===== src/rtl/grey_counter_pkg.sv =====
// rtl/grey_counter_pkg.sv - shared constants and helpers for the Johnson-coded decimal counter
package grey_counter_pkg;

  localparam int NUM_DIGITS = 12;
  localparam int DIGIT_W    = 5;

  localparam logic [4:0] J0 = 5'b00000;
  localparam logic [4:0] J1 = 5'b00001;
  localparam logic [4:0] J2 = 5'b00011;
  localparam logic [4:0] J3 = 5'b00111;
  localparam logic [4:0] J4 = 5'b01111;
  localparam logic [4:0] J5 = 5'b11111;
  localparam logic [4:0] J6 = 5'b11110;
  localparam logic [4:0] J7 = 5'b11100;
  localparam logic [4:0] J8 = 5'b11000;
  localparam logic [4:0] J9 = 5'b10000;

  // active-high segments, a = bit 0 .. g = bit 6
  localparam logic [6:0] SEG_0 = 7'h3F;
  localparam logic [6:0] SEG_1 = 7'h06;
  localparam logic [6:0] SEG_2 = 7'h5B;
  localparam logic [6:0] SEG_3 = 7'h4F;
  localparam logic [6:0] SEG_4 = 7'h66;
  localparam logic [6:0] SEG_5 = 7'h6D;
  localparam logic [6:0] SEG_6 = 7'h7D;
  localparam logic [6:0] SEG_7 = 7'h07;
  localparam logic [6:0] SEG_8 = 7'h7F;
  localparam logic [6:0] SEG_9 = 7'h6F;

  typedef struct packed {
    logic       valid;
    logic [3:0] value;
  } digit_val_t;

  function automatic digit_val_t decode_digit(input logic [4:0] code);
    digit_val_t r;
    r.valid = 1'b1;
    r.value = 4'd0;
    case (code)
      J0: r.value = 4'd0;
      J1: r.value = 4'd1;
      J2: r.value = 4'd2;
      J3: r.value = 4'd3;
      J4: r.value = 4'd4;
      J5: r.value = 4'd5;
      J6: r.value = 4'd6;
      J7: r.value = 4'd7;
      J8: r.value = 4'd8;
      J9: r.value = 4'd9;
      default: r.valid = 1'b0;
    endcase
    return r;
  endfunction

  function automatic logic [6:0] seg_of(input logic [3:0] value);
    logic [6:0] s;
    case (value)
      4'd0: s = SEG_0;
      4'd1: s = SEG_1;
      4'd2: s = SEG_2;
      4'd3: s = SEG_3;
      4'd4: s = SEG_4;
      4'd5: s = SEG_5;
      4'd6: s = SEG_6;
      4'd7: s = SEG_7;
      4'd8: s = SEG_8;
      4'd9: s = SEG_9;
      default: s = 7'h00;
    endcase
    return s;
  endfunction

endpackage


===== src/rtl/grey_counter_johnson_digit.sv =====
// rtl/grey_counter_johnson_digit.sv - one Johnson-coded decimal digit with load and ripple carry
module johnson_digit
  import grey_counter_pkg::*;
(
  input  logic       clk,
  input  logic       rst_n,
  input  logic       carry_in,
  input  logic       load,
  input  logic [4:0] load_val,
  output logic [4:0] q,
  output logic       carry_out
);

  logic q_legal;
  logic load_legal;

  assign q_legal    = decode_digit(q).valid;
  assign load_legal = decode_digit(load_val).valid;
  assign carry_out  = carry_in & (q == J9);

  // illegal codes, loaded or resident, are scrubbed to zero on the edge
  always_ff @(posedge clk or negedge rst_n) begin
    if (!rst_n) begin
      q <= J0;
    end else if (load) begin
      q <= load_legal ? load_val : J0;
    end else if (!q_legal) begin
      q <= J0;
    end else if (carry_in) begin
      q <= {q[3:0], ~q[4]};
    end
  end

endmodule


===== src/rtl/grey_counter.sv =====
// rtl/grey_counter.sv - twelve-digit Johnson-coded decimal counter with selectable digit view
module grey_counter
  import grey_counter_pkg::*;
(
  input  logic        i_clk,
  input  logic        i_rst_n,
  input  logic [7:0]  i_sel,
  input  logic [59:0] init,
  output logic [4:0]  ones,
  output logic [4:0]  tens,
  output logic [4:0]  hund,
  output logic [4:0]  thou,
  output logic [4:0]  tenT,
  output logic [4:0]  hunT,
  output logic [4:0]  mil,
  output logic [4:0]  tenM,
  output logic [4:0]  hunM,
  output logic [4:0]  bil,
  output logic [4:0]  tenB,
  output logic [4:0]  hunB,
  output logic [7:0]  o_cnt
);

  logic [4:0]          digit_q [NUM_DIGITS];
  logic [NUM_DIGITS:0] carry;
  logic                terminal;
  logic                unused_sel;

  assign unused_sel = i_sel[7];
  assign carry[0]   = i_sel[5];

  for (genvar k = 0; k < NUM_DIGITS; k++) begin : g_digit
    johnson_digit u_digit (
      .clk       (i_clk),
      .rst_n     (i_rst_n),
      .carry_in  (carry[k]),
      .load      (i_sel[6]),
      .load_val  (init[DIGIT_W*k +: DIGIT_W]),
      .q         (digit_q[k]),
      .carry_out (carry[k+1])
    );
  end

  assign ones = digit_q[0];
  assign tens = digit_q[1];
  assign hund = digit_q[2];
  assign thou = digit_q[3];
  assign tenT = digit_q[4];
  assign hunT = digit_q[5];
  assign mil  = digit_q[6];
  assign tenM = digit_q[7];
  assign hunM = digit_q[8];
  assign bil  = digit_q[9];
  assign tenB = digit_q[10];
  assign hunB = digit_q[11];

  always_comb begin
    terminal = 1'b1;
    for (int k = 0; k < NUM_DIGITS; k++) begin
      if (digit_q[k] != J9) terminal = 1'b0;
    end
  end

  // indices 12..15 leave sel_valid low and force the whole view to zero
  logic       sel_valid;
  logic [4:0] sel_code;
  digit_val_t sel_dec;

  always_comb begin
    sel_valid = 1'b0;
    sel_code  = J0;
    for (int k = 0; k < NUM_DIGITS; k++) begin
      if (i_sel[3:0] == 4'(k)) begin
        sel_valid = 1'b1;
        sel_code  = digit_q[k];
      end
    end
    sel_dec = decode_digit(sel_code);
  end

  always_comb begin
    o_cnt = 8'h00;
    if (sel_valid) begin
      if (i_sel[4]) begin
        o_cnt = {terminal, 2'b00, sel_code};
      end else begin
        o_cnt = {terminal, sel_dec.valid ? seg_of(sel_dec.value) : 7'h00};
      end
    end
  end

endmodule


===== config.mk =====
export PLATFORM = asap7
export DESIGN_NAME = grey_counter
export DESIGN_NICKNAME = d
export VERILOG_FILES = /design/src/rtl/grey_counter_pkg.sv /design/src/rtl/grey_counter_johnson_digit.sv /design/src/rtl/grey_counter.sv
export SDC_FILE = /design/constraint.sdc
export NUM_CORES = 1
export LEC_CHECK = 0
export BUFFER_PORTS_ARGS = -buffer_cell BUFx2_ASAP7_75t_R
export CAP_MARGIN = 20
export CELL_PAD_IN_SITES_DETAIL_PLACEMENT = 0
export CELL_PAD_IN_SITES_GLOBAL_PLACEMENT = 1
export CORE_MARGIN = 1.2
export CORE_UTILIZATION = 40
export CORNER = TC
export CTS_CLUSTER_DIAMETER = 40
export CTS_CLUSTER_SIZE = 28
export DETAILED_ROUTE_END_ITERATION = 12
export GPL_TIMING_DRIVEN = 0
export PLACE_DENSITY = 0.8
export SLEW_MARGIN = 20
export SYNTH_ARGS = -nofsm -noshare
export SYNTH_HDL_FRONTEND = slang
export SYNTH_HIERARCHICAL = 1
export SYNTH_MINIMUM_KEEP_SIZE = 0
export SYNTH_SLANG_ARGS = --single-unit

===== constraint.sdc =====
# times in ps, capacitances in fF
create_clock -name i_clk -period 1000 [get_ports i_clk]
set_clock_uncertainty 10 [all_clocks]
set_input_delay 50 -clock i_clk [delete_from_list [all_inputs] [get_ports i_clk]]
set_output_delay 50 -clock i_clk [all_outputs]
set_load 0.5 [all_outputs]

==> results of run 1 <==
==> area by class of cell <==
class | count | area (um2)
multi-input combinational | 687 | 78.85
tap | 124 | 3.616
timing repair buffer | 152 | 11.80
sequential | 60 | 22.74
inverter | 146 | 7.786
fill | 1544 | 147.9
tie | 60 | 2.624
clock buffer | 13 | 1.443
buffer | 36 | 5.045
clock inverter | 3 | 0.2333
==> worst paths after layout <==
path / from / end / slack, ps / cells past startpoint
worst max-delay path: g_digit[0].u_digit/q[2] / g_digit[11].u_digit/q[3] / 36 / 36
worst min-delay path: init[19] / g_digit[3].u_digit/q[4] / 5 / 2
worst max register to register: g_digit[0].u_digit/q[2] / g_digit[11].u_digit/q[3] / 36 / 36
worst min register to register: g_digit[4].u_digit/q[1] / g_digit[4].u_digit/q[1] / 78 / 2
max in group asynchronous: i_rst_n / g_digit[4].u_digit/q[3] / 925 / 1
min in group asynchronous: i_rst_n / g_digit[7].u_digit/q[3] / 5 / 1
==> timing repair <==
action,in CTS,in global routing
setup buffers,5,8
resized for setup,7,0
endpoints found under the hold margin,0,1
pin swaps,0,0
setup endpoints to repair,10,5
hold buffers,0,1
==> report_power, final <==
part | internal, mW | switching, mW
Sequential | 0.0939 | 0.0426
Combinational | 0.197 | 0.204
Clock | 0.0268 | 0.0293
==> metal layers <==
metal	track usage [%]	routed length (um)	part of all wire, %
M4	2.824	310	11
M6	0	0	0
M7	0	0	0
M2	23.07	1171	40
M5	1.512	76	2.6
M3	18.43	1361	47
==> worst max-delay path, delay by kind of cell (launching register included) <==
| family | cells | cell delay, ps |
|---|---|---|
| flip-flops | 1 | 66 |
| AND/OR/NAND/NOR | 24 | 667 |
| AO/OA/AOI/OAI | 1 | 15 |
| buffers and inverters | 11 | 173 |
==> results.cfg, run 1 <==
[outcome]
status = complete, no violations

[timing]
slew_headroom_pct = 35.65
fmax_mhz = 1037
tns_ps = 0
period_share_pct = 96.44
min_period_ps = 964.4
finalHoldViolations = 0
rsz0062_at_grt = no
worst_pin_slew_ps = 205.9
holdWs_ps = 4.501
setup-violations-final = 0
final_max_slew_viol_count = 0
setup_slack_ps = 35.56

[power_and_ir_drop]
leakage_nw = 104.1
powerDensity_nw_per_um2 = 4426
total_power_mw = 0.5937
vdd_drop_max_v = 0.0009489

[layout]
design_area_um2 = 134.1
final_cell_mix = BUFx2 (137), INVx1 (99), AND2x2 (97)
largest_reg_flops = 60
antenna_cells = 0
post-route-util_pct = 47.56
area_growth_pct = 17.50
top_regs = g_digit.u_digit/q: 60 flops
drive_above_1_share_pct = 44.68
layout.cells.non_filler = 1281
nNetsFinal = 1222
final_common_cell = BUFx2
top_register = g_digit.u_digit/q

[placement]
port_buffers = 136
dpl.cell_count = 1251
dp.final_hpwl_um = 2284
post-place-ws_ps = -116.6
globalplace.congestion = 0.5804
place_area_um2 = 131.0

[worst_hold_path]
min_path_type = in2reg

[drt]
vias = 9779
drc = 0
wl_per_cell_um = 2.279
via_per_inst = 7.634
dr.pass1.iters = 4
ant_nets = 0
drt_wl_total_um = 2920
first_iter_violations = 288

[setup_path]
cpMaxStageDelayCell = DFFASRHQNx1
cp_data_required_time_ps = 1034
endpoint_kind = flip-flop
worstSetupPathType = reg2reg
cp-start-kind = flip-flop
arrival_ps = 999
slowest_delay_ps = 66
cp_max_fo = 7

[cts]
cts_inserted_buffers = 9
insertion_delay_ps = 65
cts_tree = built
clkSlewWorstSetupHoldPaths_ps = 24
cts-htree-levels = 3
cts-root-buf = BUFx4
clock_sinks = 60
cts_buffer_depth = 2

[floorplanning]
die-area_um2 = 372.2
die_w_um = 19.29
initial_core_util_pct = 40.48
design.core.area_um2 = 282.0
row_count = 62
pin_count = 138
die_y_um = 19.29

[global_route]
grt_pass1_wl_um = 4521
grt_pass1_vias = 8839
grt_overflow = 0
grt_usage_pct = 9.424
grt_max_degree = 61

[synth]
yosys_warnings = 44
syn_avg_cell_area_um2 = 0.1213
syn_inst = 941
synthesis.area_um2 = 114.2

[job]
drv_cap = 0
(Power assumes the default switching activity.)
==> run 2: changes to the inputs <==
--- a/config.mk
+++ b/config.mk
@@ -16,7 +16,7 @@
 export CTS_CLUSTER_SIZE = 28
 export DETAILED_ROUTE_END_ITERATION = 12
 export GPL_TIMING_DRIVEN = 0
-export PLACE_DENSITY = 0.8
+export PLACE_DENSITY = 0.78
 export SLEW_MARGIN = 20
 export SYNTH_ARGS = -nofsm -noshare
 export SYNTH_HDL_FRONTEND = slang
==> constraint.sdc (replaced) <==
# times in ps, capacitances in fF
create_clock -name i_clk -period 990 [get_ports i_clk]
set_clock_uncertainty 10 [all_clocks]
set_input_delay 49.5 -clock i_clk [delete_from_list [all_inputs] [get_ports i_clk]]
set_output_delay 49.5 -clock i_clk [all_outputs]
set_load 0.5 [all_outputs]
==> results.cfg, run 2 (same netlist as run 1, synthesis figures left out) <==
[timing]
finalHoldViolations = 1
period_share_pct = 96.16
fmax_mhz = 1050
tns_ps = 0
min_period_ps = 952.0
setup_slack_ps = 37.99
final_max_slew_viol_count = 0
worst_pin_slew_ps = 229.4
setup-violations-final = 0
slew_headroom_pct = 28.32
holdWs_ps = -2.897
rsz0062_at_grt = no

[drt]
drc = 0
via_per_inst = 7.637
wl_per_cell_um = 2.282
first_iter_violations = 313
dr.pass1.iters = 5
vias = 9791
ant_nets = 0
drt_wl_total_um = 2926

[layout]
drive_above_1_share_pct = 44.73
final_cell_mix = BUFx2 (137), INVx1 (99), AND2x2 (97)
antenna_cells = 0
final_common_cell = BUFx2
fillers = 1552
seqCellArea_um2 = 22.74
multi_input_area_um2 = 78.85
top_regs = g_digit.u_digit/q: 60 flops
area_growth_pct = 17.60
design_area_um2 = 134.3
largest_reg_flops = 60
nNetsFinal = 1224
top_register = g_digit.u_digit/q
layout.cells.non_filler = 1282

[setup_path]
cp-start-kind = flip-flop
cp_max_fo = 7
slowest_delay_ps = 67
cp_data_required_time_ps = 1024
arrival_ps = 986
worstSetupPathType = reg2reg
cpMaxStageDelayCell = DFFASRHQNx1
endpoint_kind = flip-flop

[global_route]
grt_pass1_wl_um = 4526
grt_max_degree = 61
grt_usage_pct = 9.434
grt_pass1_vias = 8807
grt_overflow = 0

[power_and_ir_drop]
vdd_drop_max_v = 0.0009912
p_comb_share_pct = 67.7
switchingPower_mw = 0.2778
powerDensity_nw_per_um2 = 4462
clkPwrFrac_pct = 9.2
leakage_nw = 104.3
swShare_pct = 46.39
pwr-share-seq_pct = 23.1
p_int_mw = 0.3210

[cts]
cts_buffer_depth = 2
cts-htree-levels = 3
cts_inserted_buffers = 9
cts-root-buf = BUFx4
cts_tree = built
clkSlewWorstSetupHoldPaths_ps = 23
insertion_delay_ps = 65
clock_sinks = 60

[floorplanning]
die_y_um = 19.29
pin_count = 138
die_w_um = 19.29
initial_core_util_pct = 40.48
row_count = 62
die-area_um2 = 372.2
design.core.area_um2 = 282.0

[placement]
post-place-ws_ps = -113.5
dpl.cell_count = 1251
place_area_um2 = 131.0
globalplace.congestion = 0.5740
port_buffers = 136
dp.final_hpwl_um = 2310

[outcome]
violations = hold timing
status = finished, violations left

[job]
drv_cap = 0

[worst_hold_path]
min_path_type = in2async
==> run 2: path summary, 6_finish.rpt <==
path	startpoint	end	slack, ps	cells after the start
worst max-delay path	g_digit[0].u_digit/q[2]	g_digit[11].u_digit/q[3]	38	36
worst min-delay path	i_rst_n	g_digit[3].u_digit/q[4]	-3	1
worst max register to register	g_digit[0].u_digit/q[2]	g_digit[11].u_digit/q[3]	38	36
worst min register to register	g_digit[6].u_digit/q[1]	g_digit[6].u_digit/q[1]	77	2
max in group asynchronous	i_rst_n	g_digit[6].u_digit/q[0]	909	1
min in group i_clk	init[54]	g_digit[10].u_digit/q[4]	3	2
==> run 2: power groups by stage <==
stage | Combinational [mW] | Clock, mW | Sequential, mW
floorplan | 0.322 | 0 | 0.134
global placement | 0.400 | 0 | 0.141
detailed placement | 0.400 | 0 | 0.141
CTS | 0.406 | 0.0563 | 0.138
global route | 0.425 | 0.0591 | 0.141
finish | 0.406 | 0.0553 | 0.138
==> run 2: layer usage <==
metal	global-route usage [%]	vias up	routed length (um)
M1	-	3744	-
M2	22.61	5348	1130
M3	18.52	624	1392
M4	2.887	75	322
M5	1.909	0	80
M6	0	0	0
M7	0	-	0
==> run 2: metrics by stage <==
stage | hold slack, ps | util [%] | power [mW]
2_1_floorplan | 18.34 | - | 0.4563
3_3_place_gp | 75.36 | 46.21 | 0.5407
3_5_place_dp | 75.28 | 46.44 | 0.5414
4_1_cts | 1.589 | 47.30 | 0.6005
5_1_grt | 0.01668 | 47.60 | 0.6253
6_report | -2.897 | 47.60 | 0.5990
==> run 2: area by class of cell <==
class	count	share of cell area, %
Sequential cell	60	16.94
Clock inverter	3	0.1738
Buffer	36	3.758
Clock buffer	12	1.043
Inverter	146	5.799
Tap cell	124	2.693
Tie cell	60	1.955
Multi-Input combinational cell	687	58.73
Timing Repair Buffer	154	8.905
==> run 2: timing repair <==
| item | 4_1_cts | 5_1_grt |
|---|---|---|
| endpoints found under the hold margin | 0 | 2 |
| hold buffers | 0 | 2 |
| endpoints found under the setup margin | 10 | 5 |
| gates resized for setup | 6 | 0 |
| setup buffers | 6 | 8 |
| gates cloned | 0 | 0 |
==> run 2: critical path, delay by kind of cell, from the launching register on <==
kind                   cells  cell delay [ps]
AO/OA/AOI/OAI              1               14
AND/OR/NAND/NOR           24              659
buffers and inverters     11              169
flip-flops                 1               67
